`config.mk`:
```
export PLATFORM = asap7
export DESIGN_NAME = tri_test_sequencer_flat
export DESIGN_NICKNAME = d
export VERILOG_FILES = /design/src/rtl/tri_test_sequencer_if.sv /design/src/rtl/tri_test_sequencer.sv /design/src/flat_wrapper.sv
export SDC_FILE = /design/constraint.sdc
export NUM_CORES = 1
export LEC_CHECK = 0
export BUFFER_PORTS_ARGS = -buffer_cell BUFx3_ASAP7_75t_R
export CELL_PAD_IN_SITES_DETAIL_PLACEMENT = 1
export CELL_PAD_IN_SITES_GLOBAL_PLACEMENT = 1
export CORE_ASPECT_RATIO = 1.75
export CORE_UTILIZATION = 38
export CORNER = TC
export CTS_BUF_LIST = BUFx16f_ASAP7_75t_R
export DETAILED_ROUTE_END_ITERATION = 10
export PLACE_DENSITY = 0.72
export SYNTH_ARGS = -nofsm -noshare
export SYNTH_HDL_FRONTEND = slang
export SYNTH_SLANG_ARGS = --single-unit
```
`constraint.sdc`:
```
# times in ps, capacitances in fF
create_clock -name clk -period 4180 [get_ports clk]
set_input_delay 209 -clock clk [delete_from_list [all_inputs] [get_ports clk]]
set_output_delay 209 -clock clk [all_outputs]
set_load 2 [all_outputs]
```
`src/rtl/tri_test_sequencer_if.sv`:
```
// Handshake and ROM bus between the triangle test sequencer,
// the geometry ROM and the result consumer.
interface tri_test_sequencer_if #(
  parameter int ADDR_W  = 5,
  parameter int COORD_W = 12
);
  logic                      start;
  logic                      busy;
  logic                      done;
  logic [ADDR_W-1:0]         tri_addr;
  logic [ADDR_W-1:0]         pt_addr;
  logic signed [COORD_W-1:0] p1x;
  logic signed [COORD_W-1:0] p1y;
  logic signed [COORD_W-1:0] p2x;
  logic signed [COORD_W-1:0] p2y;
  logic signed [COORD_W-1:0] p3x;
  logic signed [COORD_W-1:0] p3y;
  logic signed [COORD_W-1:0] ptx;
  logic signed [COORD_W-1:0] pty;
  logic                      res_valid;
  logic                      res_ready;
  logic                      res_inside;
  logic [ADDR_W-1:0]         res_tri;
  logic [ADDR_W-1:0]         res_pt;

  modport master (
    output start, p1x, p1y, p2x, p2y, p3x, p3y,
    output ptx, pty, res_ready,
    input  busy, done, tri_addr, pt_addr,
    input  res_valid, res_inside, res_tri, res_pt
  );

  modport slave (
    input  start, p1x, p1y, p2x, p2y, p3x, p3y,
    input  ptx, pty, res_ready,
    output busy, done, tri_addr, pt_addr,
    output res_valid, res_inside, res_tri, res_pt
  );
endinterface

```
`src/rtl/tri_test_sequencer.sv`:
```
// Point-in-triangle scan over a ROM of triangles x points,
// one shared edge-sign unit used for three edges in turn.
module tri_test_sequencer #(
  parameter int N_TRI   = 3,
  parameter int N_PT    = 6,
  parameter int COORD_W = 12,
  parameter int ADDR_W  = 5
) (
  input logic               clk,
  input logic               rst_n,
  tri_test_sequencer_if.slave bus
);
  localparam int PW = 2 * COORD_W;
  localparam logic [ADDR_W-1:0] LAST_PT  = ADDR_W'(N_PT - 1);
  localparam logic [ADDR_W-1:0] LAST_TRI = ADDR_W'(N_TRI - 1);

  typedef enum logic [3:0] {
    S_IDLE, S_FT, S_LT, S_FP, S_LP,
    S_E0, S_E1, S_E2, S_EM, S_DN
  } state_t;

  state_t r_state;

  logic signed [COORD_W-1:0] r_p1x, r_p1y;
  logic signed [COORD_W-1:0] r_p2x, r_p2y;
  logic signed [COORD_W-1:0] r_p3x, r_p3y;
  logic signed [COORD_W-1:0] r_ptx, r_pty;
  logic                      r_s0, r_s1;
  logic                      r_busy, r_done;
  logic                      r_valid, r_inside;
  logic [ADDR_W-1:0]         r_tri_addr, r_pt_addr;
  logic [ADDR_W-1:0]         r_res_tri, r_res_pt;

  logic signed [COORD_W-1:0] w_ax, w_ay, w_bx, w_by;
  logic signed [COORD_W-1:0] w_d1, w_d2, w_d3, w_d4;
  logic signed [PW-1:0]      w_m1, w_m2;
  logic                      w_s;

  // Edge operand select: (p1,p2) in E0, (p2,p3) in E1, (p3,p1) in E2
  always_comb begin
    w_ax = r_p1x;
    w_ay = r_p1y;
    w_bx = r_p2x;
    w_by = r_p2y;
    unique case (r_state)
      S_E1: begin
        w_ax = r_p2x;
        w_ay = r_p2y;
        w_bx = r_p3x;
        w_by = r_p3y;
      end
      S_E2: begin
        w_ax = r_p3x;
        w_ay = r_p3y;
        w_bx = r_p1x;
        w_by = r_p1y;
      end
      default: ;
    endcase
  end

  assign w_d1 = r_ptx - w_bx;
  assign w_d2 = w_ay - w_by;
  assign w_d3 = w_ax - w_bx;
  assign w_d4 = r_pty - w_by;
  assign w_m1 = PW'(w_d1) * PW'(w_d2);
  assign w_m2 = PW'(w_d3) * PW'(w_d4);
  assign w_s  = w_m1 < w_m2;

  always_ff @(posedge clk) begin
    if (!rst_n) begin
      r_state    <= S_IDLE;
      r_busy     <= 1'b0;
      r_done     <= 1'b0;
      r_valid    <= 1'b0;
      r_inside   <= 1'b0;
      r_tri_addr <= '0;
      r_pt_addr  <= '0;
      r_res_tri  <= '0;
      r_res_pt   <= '0;
      r_s0       <= 1'b0;
      r_s1       <= 1'b0;
      r_p1x      <= '0;
      r_p1y      <= '0;
      r_p2x      <= '0;
      r_p2y      <= '0;
      r_p3x      <= '0;
      r_p3y      <= '0;
      r_ptx      <= '0;
      r_pty      <= '0;
    end else begin
      unique case (r_state)
        S_IDLE: begin
          if (bus.start) begin
            r_state    <= S_FT;
            r_busy     <= 1'b1;
            r_tri_addr <= '0;
            r_pt_addr  <= '0;
          end
        end
        S_FT: r_state <= S_LT;
        S_LT: begin
          r_p1x   <= bus.p1x;
          r_p1y   <= bus.p1y;
          r_p2x   <= bus.p2x;
          r_p2y   <= bus.p2y;
          r_p3x   <= bus.p3x;
          r_p3y   <= bus.p3y;
          r_state <= S_FP;
        end
        S_FP: r_state <= S_LP;
        S_LP: begin
          r_ptx   <= bus.ptx;
          r_pty   <= bus.pty;
          r_state <= S_E0;
        end
        S_E0: begin
          r_s0    <= w_s;
          r_state <= S_E1;
        end
        S_E1: begin
          r_s1    <= w_s;
          r_state <= S_E2;
        end
        S_E2: begin
          r_valid   <= 1'b1;
          r_inside  <= (r_s0 == r_s1) && (r_s1 == w_s);
          r_res_tri <= r_tri_addr;
          r_res_pt  <= r_pt_addr;
          r_state   <= S_EM;
        end
        S_EM: begin
          if (bus.res_ready) begin
            r_valid <= 1'b0;
            if (r_pt_addr != LAST_PT) begin
              r_pt_addr <= r_pt_addr + 1'b1;
              r_state   <= S_FP;
            end else if (r_tri_addr != LAST_TRI) begin
              r_tri_addr <= r_tri_addr + 1'b1;
              r_pt_addr  <= '0;
              r_state    <= S_FT;
            end else begin
              r_done  <= 1'b1;
              r_state <= S_DN;
            end
          end
        end
        S_DN: begin
          r_done  <= 1'b0;
          r_busy  <= 1'b0;
          r_state <= S_IDLE;
        end
        default: r_state <= S_IDLE;
      endcase
    end
  end

  assign bus.busy       = r_busy;
  assign bus.done       = r_done;
  assign bus.tri_addr   = r_tri_addr;
  assign bus.pt_addr    = r_pt_addr;
  assign bus.res_valid  = r_valid;
  assign bus.res_inside = r_inside;
  assign bus.res_tri    = r_res_tri;
  assign bus.res_pt     = r_res_pt;
endmodule

```
`src/flat_wrapper.sv`:
```
// flat-port wrapper written by rule: the top's interface ports become plain ports
module tri_test_sequencer_flat 
#(
  parameter int N_TRI   = 3,
  parameter int N_PT    = 6,
  parameter int COORD_W = 12,
  parameter int ADDR_W  = 5
)
  (clk, rst_n, bus_start, bus_p1x, bus_p1y, bus_p2x, bus_p2y, bus_p3x, bus_p3y, bus_ptx, bus_pty, bus_res_ready, bus_busy, bus_done, bus_tri_addr, bus_pt_addr, bus_res_valid, bus_res_inside, bus_res_tri, bus_res_pt);
  tri_test_sequencer_if #(.ADDR_W(ADDR_W), .COORD_W(COORD_W)) bus_i ();
  input logic clk;
  input logic rst_n;
  input wire logic [$bits(bus_i.start)-1:0] bus_start;
  input wire logic [$bits(bus_i.p1x)-1:0] bus_p1x;
  input wire logic [$bits(bus_i.p1y)-1:0] bus_p1y;
  input wire logic [$bits(bus_i.p2x)-1:0] bus_p2x;
  input wire logic [$bits(bus_i.p2y)-1:0] bus_p2y;
  input wire logic [$bits(bus_i.p3x)-1:0] bus_p3x;
  input wire logic [$bits(bus_i.p3y)-1:0] bus_p3y;
  input wire logic [$bits(bus_i.ptx)-1:0] bus_ptx;
  input wire logic [$bits(bus_i.pty)-1:0] bus_pty;
  input wire logic [$bits(bus_i.res_ready)-1:0] bus_res_ready;
  output wire logic [$bits(bus_i.busy)-1:0] bus_busy;
  output wire logic [$bits(bus_i.done)-1:0] bus_done;
  output wire logic [$bits(bus_i.tri_addr)-1:0] bus_tri_addr;
  output wire logic [$bits(bus_i.pt_addr)-1:0] bus_pt_addr;
  output wire logic [$bits(bus_i.res_valid)-1:0] bus_res_valid;
  output wire logic [$bits(bus_i.res_inside)-1:0] bus_res_inside;
  output wire logic [$bits(bus_i.res_tri)-1:0] bus_res_tri;
  output wire logic [$bits(bus_i.res_pt)-1:0] bus_res_pt;
  assign bus_i.start = bus_start;
  assign bus_i.p1x = bus_p1x;
  assign bus_i.p1y = bus_p1y;
  assign bus_i.p2x = bus_p2x;
  assign bus_i.p2y = bus_p2y;
  assign bus_i.p3x = bus_p3x;
  assign bus_i.p3y = bus_p3y;
  assign bus_i.ptx = bus_ptx;
  assign bus_i.pty = bus_pty;
  assign bus_i.res_ready = bus_res_ready;
  assign bus_busy = bus_i.busy;
  assign bus_done = bus_i.done;
  assign bus_tri_addr = bus_i.tri_addr;
  assign bus_pt_addr = bus_i.pt_addr;
  assign bus_res_valid = bus_i.res_valid;
  assign bus_res_inside = bus_i.res_inside;
  assign bus_res_tri = bus_i.res_tri;
  assign bus_res_pt = bus_i.res_pt;
  tri_test_sequencer #(.N_TRI(N_TRI), .N_PT(N_PT), .COORD_W(COORD_W), .ADDR_W(ADDR_W)) u_core (.clk(clk), .rst_n(rst_n), .bus(bus_i));
endmodule
```
After elaboration in Yosys (flattened, before gate mapping) --
Index checks and enable logic that the tools add are counted.
Word-level totals: register bits 126, input port bits 100, logic and storage cells 85
Cells by class: $add $sub $neg 6, multiply operators 2, magnitude comparators 1, eq/ne operators 19, muxes and demuxes 26, reduce and logical (&&, ||, !) cells 12
Operator list (number):
- one-hot mux 12 bit (2 select lines) | 4
- multiplier 12 x 12 -> 24 bit | 2
- subtractor 12 bit | 4
- one-hot mux 4 bit (9 select lines) | 1
- 2-to-1 mux 5 bit | 7
- less-than comparator 24 bit | 1
- one-hot mux 5 bit (2 select lines) | 2
- equality test 4 x 3 -> 1 bit, second input constant | 4
- 2-to-1 mux 4 bit | 4
- adder 5 x 1 -> 5 bit, second input constant | 2
- equality test 4 x 2 -> 1 bit, second input constant | 2
- equality test 4 bit, second input constant | 2
- inequality test 2 bit, second input constant | 4
- AND reduction 4 bit | 2
- nonzero test 2 bit | 4
- one-hot mux 1 bit (2 select lines) | 3
- AND reduction 2 bit | 3
- 2-to-1 mux 1 bit | 5
- inequality test 5 x 2 -> 1 bit, second input constant | 1
- inequality test 5 x 3 -> 1 bit, second input constant | 1
- AND reduction 5 bit | 1
- equality test 4 x 1 -> 1 bit, second input constant | 1
- logical NOT 4 bit | 1
- inequality test 3 x 1 -> 1 bit, second input constant | 1
- 3 further kinds | 4

Longest topological paths before layout --
Gate-level depths: netlist (run 1).
word-level depth 7, depth in mapped cells 55, gate-level depth less buffers 48

Worst setup path after synthesis (run 1) --
Ideal clock, no wire load.
path type register to register, start register u_core.r_state[2], end register u_core.r_inside (netlist: u_core.bus.res_inside), data arrival time 1606.1 ps, slack 2553.9 ps, stages on the path, launching flop included 51, path buffers 7, clock period less this slack 1626.1 ps, cells stage by stage DFFHQNx1 > BUFx6f > INVx4 > BUFx12f > AND3x1 > BUFx6f > BUFx2 > BUFx2 > BUFx2 > BUFx2 > AO21x1 > FAx1 > FAx1 > INVx1 > OA221x2 > OA31x2 > MAJx2 > MAJx2 > [15 not listed] > MAJx2 > OA22x2 > OR4x1 > OA211x2 > MAJx2 > MAJx2 > MAJx2 > MAJx2 > MAJx2 > OR4x1 > INVx1 > OA21x2 > OR5x1 > XOR2x1 > XNOR2x1 > MAJx2 > AND3x1 > OA31x2
On the way: longest elaborated chain between the ends 7
RTL lines:
- start: declaration | RTL line tri_test_sequencer.sv:22 | state_t r_state;
- start signal: assignment | RTL line tri_test_sequencer.sv:72 | r_state <= S_IDLE;
- start signal: assignment | RTL line tri_test_sequencer.sv:95 | r_state <= S_FT;
- start signal: assignment | RTL line tri_test_sequencer.sv:101 | S_FT: r_state <= S_LT;
- equality test 4 x 3 -> 1 bit, on equally long branches | RTL line tri_test_sequencer.sv:45, tri_test_sequencer.sv:92
- one-hot mux 12 bit (2 select lines) | RTL line tri_test_sequencer.sv:45 | unique case (r_state)
- subtractor 12 bit, on equally long branches
- multiplier 12 x 12 -> 24 bit, on equally long branches | RTL line tri_test_sequencer.sv:66, tri_test_sequencer.sv:67
- less-than comparator 24 bit | RTL line tri_test_sequencer.sv:68 | assign w_s = w_m1 < w_m2;
- equality test 1 bit | RTL line tri_test_sequencer.sv:127 | r_inside <= (r_s0 == r_s1) && (r_s1 == w_s);
- logical AND 1 bit | RTL line tri_test_sequencer.sv:127
- end signal: assignment | RTL line tri_test_sequencer.sv:127
- end: declaration | RTL line tri_test_sequencer.sv:30 | logic r_valid, r_inside;
Several ways; a longest one is shown, not always the timed one. A chain may end at the register's enable or synchronous reset.

Worst setup path after layout (run 1) --
start register u_core.r_state[1], end register u_core.r_inside (netlist: u_core.bus.res_inside)
The elaborated chain is that of the path after synthesis.

==> results.md, run 1 <==
- H-tree depth: 4
- Endpoints failing setup: 0
- I/O Buffers: 123
- Wire per inst: between 2 and 3 um
- Crit Path Category: flip-flop to flip-flop
- Run status: complete, no violations
- DP Wirelength: 6490 um
- Vias post-DR: 21,600
- Die area: 925 sq um
- DR DRC count: 0
- Clock slew at reported path FFs: 12 ps
- I/O pin cnt: 124
- Diodes inserted: 0
- Hold Buf Count CTS: 0
- Share of post-route cells with drive strength above 1: 41.7%
- Mapped Nets: 2,960
- Largest cells by area after synthesis: FAx1 16%, DFFHQNx1 12%, XNOR2x2 9.7%
- Post-cts repair resize count: 0
- Sequential-to-total area share from yosys stat: about an eighth
- Core outline area: around 800 sq um
- Root Driver: BUFx16f
- CTS Buffer Depth: 3
- Cell with the most instances after synthesis: INVx1
- Yosys top cell area share: 16.0%
- Slowest CP cell: AND3x1
- Clk sinks: 126
- YS warnings: 1
- Initial core utilization: 38.3%
- Number of global-route vias before repair: 22,200
- Post-CTS Setup Repair Bufs: 0
- Dpl ws: 2395 ps
- DR iter-0 viols: 503
- Dominant synthesized flop cell: DFFHQNx1
- Remaining Overflow, GRT: 0
- Post-synth cell types: 46
- Yosys top cell by area: FAx1
- Filler cells: around 5,000
- CTS Buf Count: 25
- Setup TNS: 0 ps
- Clock tree from TritonCTS: built
- Slowest stage delay, CP: 121 ps
- Post-route ant nets: 0
- GP Congestion: 0.615
- Hold Slack: 53.6 ps
- Die Y: 39.5 um
- Setup crit end kind: flip-flop
- Synthesized cell area: 305 sq um
- # rows: 138
- Synthesized area per cell: 0.117 sq um
- Via-to-Cell Ratio: 7.38
- Max Slew Vio Count: 0
- Top cells by count, synth: 427 x INVx1, 289 x AND2x2, 243 x NAND2x1, 240 x FAx1, 185 x XNOR2x2
- Largest net degree at the start of global routing: roughly 150
- TritonRoute pass-1 iters: 4
- CP Max Fanout: 32
- Final Skew: 6.75 ps
- Crit path DAT: 1844 ps
- GRT Resource Usage Total: 10.0%
- Unrepaired setup endpoints after global routing: no
- Worst-Margin Slew: 263 ps
- Crit path launch type: flip-flop
- Die width: 23.4 um
- Clock latency on the worst-skew pair: 71 ps
- Fmax: 558 MHz
- CP required: ~4200 ps
- Mapped Cells: 2,620
- Tcrit/Tclk final: 42.9%
- Final #Nets: roughly 3,000
- DRT Wirelength: roughly 7700 um
- Asr flop ratio synth: 0%
- Final worst slack: 2388 ps
- Hold Path Class: flip-flop to flip-flop
- Number of max-cap violations: 0
- First-pass GRT wire length: about 12,000 um
- FF+latch count, synth: roughly 130
- Rel. slew slack: around 18%
- Final hold violation count: 0
- Min cycle time layout: 1792 ps
- P&R area growth vs syn: 5.99%
[critical path, delay by kind of cell, from the launching register on]
family                   cells  cell delay [ps]
AO/OA/AOI/OAI                7              215
adder cells (fa/ha/maj)     13              534
AND/OR/NAND/NOR             12              533
flip-flops                   1              120
XOR/XNOR                     4              118
buffers and inverters        8              228
[cell families after synthesis]
logic type,count (synthesis),share of synthesized area [%]
AND/OR/NAND/NOR,869,25.9
adder cells (fa/ha/maj),332,20.0
AO/OA/AOI/OAI,433,17.4
XOR/XNOR,283,14.9
flip-flops,126,12.0
buffers and inverters,577,9.83
[placed cells by master, fill, tap and decap left out, drive strengths merged, types with 9 or more instances in the layout]
cell	netlist	layout
AND2	289	289
AND3	60	60
AND4	21	21
AND5	18	18
AO21	102	102
AO211	9	9
AO221	19	19
AO31	9	9
AO32	16	16
AOI21	23	23
BUF	146	166
DFFHQN	126	126
FA	240	240
INV	431	437
MAJ	92	92
NAND2	243	243
NOR2	81	81
NOR3	10	10
OA21	50	50
OA211	133	133
OA22	10	10
OA31	13	13
OAI21	14	14
OR2	36	36
OR3	61	61
OR4	24	24
OR5	20	20
XNOR2	188	188
XOR2	95	95
[flip-flops by register name, indices dropped and copies added (netlist names), 4 cells and up]
| signal | count |
|---|---|
| u_core.bus.pt_addr | 5 |
| u_core.bus.res_pt | 5 |
| u_core.bus.res_tri | 5 |
| u_core.bus.tri_addr | 5 |
| u_core.r_p1x | 12 |
| u_core.r_p1y | 12 |
| u_core.r_p2x | 12 |
| u_core.r_p2y | 12 |
| u_core.r_p3x | 12 |
| u_core.r_p3y | 12 |
| u_core.r_ptx | 12 |
| u_core.r_pty | 12 |
| u_core.r_state | 4 |
[metal layers]
metal,up-vias,track usage (%),routed length [um],share of wire [%]
M1,8010,-,-,-
M2,12600,17.1,2270,29
M3,753,25.5,4670,61
M4,143,1.11,310,4.0
M5,2,4.03,442,5.7
M6,0,0,0,0
M7,-,0,0,0
[metrics by stage]
| step | utilization [%] | cell area [sq um] | instances |
|---|---|---|---|
| 6_report | 40.6 | 324 | 2922 |
| 5_1_grt | 40.6 | 324 | 2922 |
| 4_1_cts | 40.6 | 324 | 2922 |
| 3_5_place_dp | 39.5 | 315 | 2889 |
| 3_3_place_gp | 39.5 | 315 | 2889 |
| 2_1_floorplan | - | 305 | 2620 |
[layout make-up]
class | count | area, sq um | area share (%)
multi-input combinational | 1917 | 239 | 73.7
inverter | 431 | 18.9 | 5.85
clock inverter | 6 | 0.335 | 0.104
clock buffer | 27 | 8.66 | 2.68
timing repair buffer | 139 | 12.3 | 3.79
tap | 276 | 8.05 | 2.49
sequential | 126 | 36.8 | 11.4
[worst paths after layout]
kind,start,end,slack (ps),cells after the start
max reg2reg,u_core.r_state[1],u_core.bus.res_inside,2388,44
max,u_core.r_state[1],u_core.bus.res_inside,2388,44
min reg2reg,u_core.bus.busy,u_core.bus.busy,54,1
min,u_core.bus.busy,u_core.bus.busy,54,1
Power of run 1 is not shown: default switching activity piles up to over one toggle a cycle in this logic, so the estimate is an artifact.
==> run 2, diff against run 1 <==
==> constraint.sdc (replaced) <==
# times in ps, capacitances in fF
create_clock -name clk -period 1800 [get_ports clk]
set_input_delay 90 -clock clk [delete_from_list [all_inputs] [get_ports clk]]
set_output_delay 90 -clock clk [all_outputs]
set_load 2 [all_outputs]
==> results.md, run 2 (same netlist as run 1, synthesis figures left out) <==
- Run status: complete, no violations
- Crit Path Category: flip-flop to flip-flop
- Number of max-cap violations: 0 (unchanged)
- Setup crit end kind: flip-flop
- GP Congestion: 0.615 (unchanged)
- Post-route ant nets: 0 (unchanged)
- Die Y: 39.5 um (unchanged)
- Hold Buf Count CTS: 0 (unchanged)
- Cell repeated most along the worst path: MAJx2
- Commonest non-fill, non-tap cell in the layout: INVx1
- Die area: 925 sq um (unchanged)
- Multi-input gate area: 239 sq um (unchanged)
- Initial core utilization: 38.3% (unchanged)
- I/O Buffers: 123 (unchanged)
- Placed Cells: 2,895 (+0.21%)
- Slowest stage delay, CP: 118 ps (-4 ps)
- Flip-flop and latch area: 36.8 sq um (unchanged)
- Worst Hold Depth: 2 (+1)
- Worst-Margin Slew: 222 ps (-41.1 ps)
- Final Skew: 7.81 ps (+1.07 ps)
- I/O pin cnt: 124 (unchanged)
- Crit path DAT: 1753 ps (-92 ps)
- Root Driver: BUFx16f
- GRT Resource Usage Total: 10.1% (+0.073 points)
- Crit path launch type: flip-flop
- Clock tree from TritonCTS: built
- Critical R2R Launch: u_core.r_state[0]
- Placement Cell Area: 315 sq um (+0.13%)
- Number of global-route vias before repair: 22,400 (+0.86%)
- TritonRoute pass-1 iters: 4 (unchanged)
- Post-CTS Setup Repair Bufs: 0 (unchanged)
- Core outline area: 797 sq um (unchanged)
- Vias post-DR: 21,800 (+0.92%)
- Endpoints failing setup: 0 (unchanged)
- P&R area growth vs syn: 6.03% (about the same)
- CTS Buf Count: 25 (unchanged)
- Post-cts repair resize count: 0 (unchanged)
- Share of post-route cells with drive strength above 1: 41.8% (+0.056 points)
- Wire per inst: 2.67 um (+1.3%)
- R2r setup slk: 99 ps (-2289 ps)
- H-tree depth: 4 (unchanged)
- WL M3: 4870 um (+4.2%)
- Clock slew at reported path FFs: 13 ps (about the same)
- Clock latency on the worst-skew pair: 72 ps (about the same)
- DP Wirelength: 6650 um (+2.5%)
- Hold path endpoint: u_core.r_pty[8]
- DR WL M4: 338 um (+9.0%)
- Remaining Overflow, GRT: 0 (unchanged)
- Fmax: 588 MHz (+5.4%)
- Worst r2r dst: u_core.bus.res_inside
- Diodes inserted: 0 (unchanged)
- Tcrit/Tclk final: 94.5% (+52 points)
- DRT Wirelength: 7810 um (+1.5%)
- M2 Wirelength: 2240 um (-1.2%)
- # rows: 138 (unchanged)
- Unrepaired setup endpoints after global routing: no
- Die width: 23.4 um (unchanged)
- CP required: 1852 ps (-2380 ps)
- Finished Layout Cells: 2,928 (+0.21%)
- Post-Layout Inst Area: 324 sq um (about the same)
- Largest net degree at the start of global routing: 76 (-48%)
- Worst Hold Launch: bus_pty[8]
- Most frequent cells in the layout: 430 x INVx1, 289 x AND2x2, 243 x NAND2x1
- Final hold violation count: 0 (unchanged)
- Slowest CP cell: DFFHQNx2
- Reg2reg path depth: 43 (-2.3%)
- Max Slew Vio Count: 0 (unchanged)
- Clk sinks: 126 (unchanged)
- First-pass GRT wire length: 12,000 um (+0.49%)
- Rel. slew slack: 30.7% (+13 points)
- DR DRC count: 0 (unchanged)
- Hold Path Class: primary input to flip-flop
- Min cycle time layout: 1701 ps (-91.2 ps)
- CP Max Fanout: 37 (+16%)
- Filler cells: 5,001 (+1.2%)
- Setup TNS: 0 ps (unchanged)
- DR iter-0 viols: 336 (-33%)
- Via-to-Cell Ratio: 7.43 (+0.72%)
- Final #Nets: 2,986 (+0.20%)
- CTS Buffer Depth: 3 (unchanged)
run 2: cell count changes in the layout (fill, tap and decap cells not counted), sizes merged:
| cell | change |
|---|---|
| BUF | +5 |
| INV | +1 |
run 2: worst max-delay path: cells and delay by family, from the launching register on:
family,cells,cell delay [ps]
compound gates,8,250
fa+ha+maj,18,738
buf+inv,8,238
simple gates,6,211
xor+xnor,3,102
flops,1,118
run 2: worst max-delay path by stage:
| stage | from | to | slack, ps | depth (start not counted) |
|---|---|---|---|---|
| after floorplan | u_core.r_state[2] | u_core.bus.res_inside | 174 | 50 |
| after global placement | u_core.r_state[0] | u_core.bus.res_inside | 139 | 42 |
| after detailed placement | u_core.r_state[2] | u_core.bus.res_inside | 108 | 43 |
| after CTS | u_core.r_state[0] | u_core.bus.res_inside | 108 | 43 |
| after global routing | u_core.r_state[0] | u_core.bus.res_inside | 40 | 43 |
| final | u_core.r_state[0] | u_core.bus.res_inside | 99 | 43 |
run 2: layer usage:
metal / vias up / GRT usage, % / share of wire, %
M1: 8020 / - / -
M2: 12800 / 16.6 / 29
M3: 827 / 26.6 / 62
M4: 138 / 1.26 / 4.3
M5: 0 / 3.37 / 4.6
M6: 0 / 0 / 0
M7: - / 0 / 0
run 2: final cells by class:
class | count | share of cell area, %
clock buffer | 26 | 2.58
clock inverter | 7 | 0.113
inverter | 431 | 5.85
multi-input combinational | 1917 | 73.7
sequential | 126 | 11.4
tap | 276 | 2.49
timing repair buffer | 145 | 3.92
run 2: metrics by stage:
stage                     util [%]  setup slack [ps]  hold WS (ps)
final                         40.6              99.4          48.9
after global routing          40.6              40.4          46.5
after CTS                     40.6               108          40.2
after detailed placement      39.5               108          54.5
after global placement        39.5               139          54.1
after floorplan                  -               174          51.5
Power of run 2 is left out for the same reason.
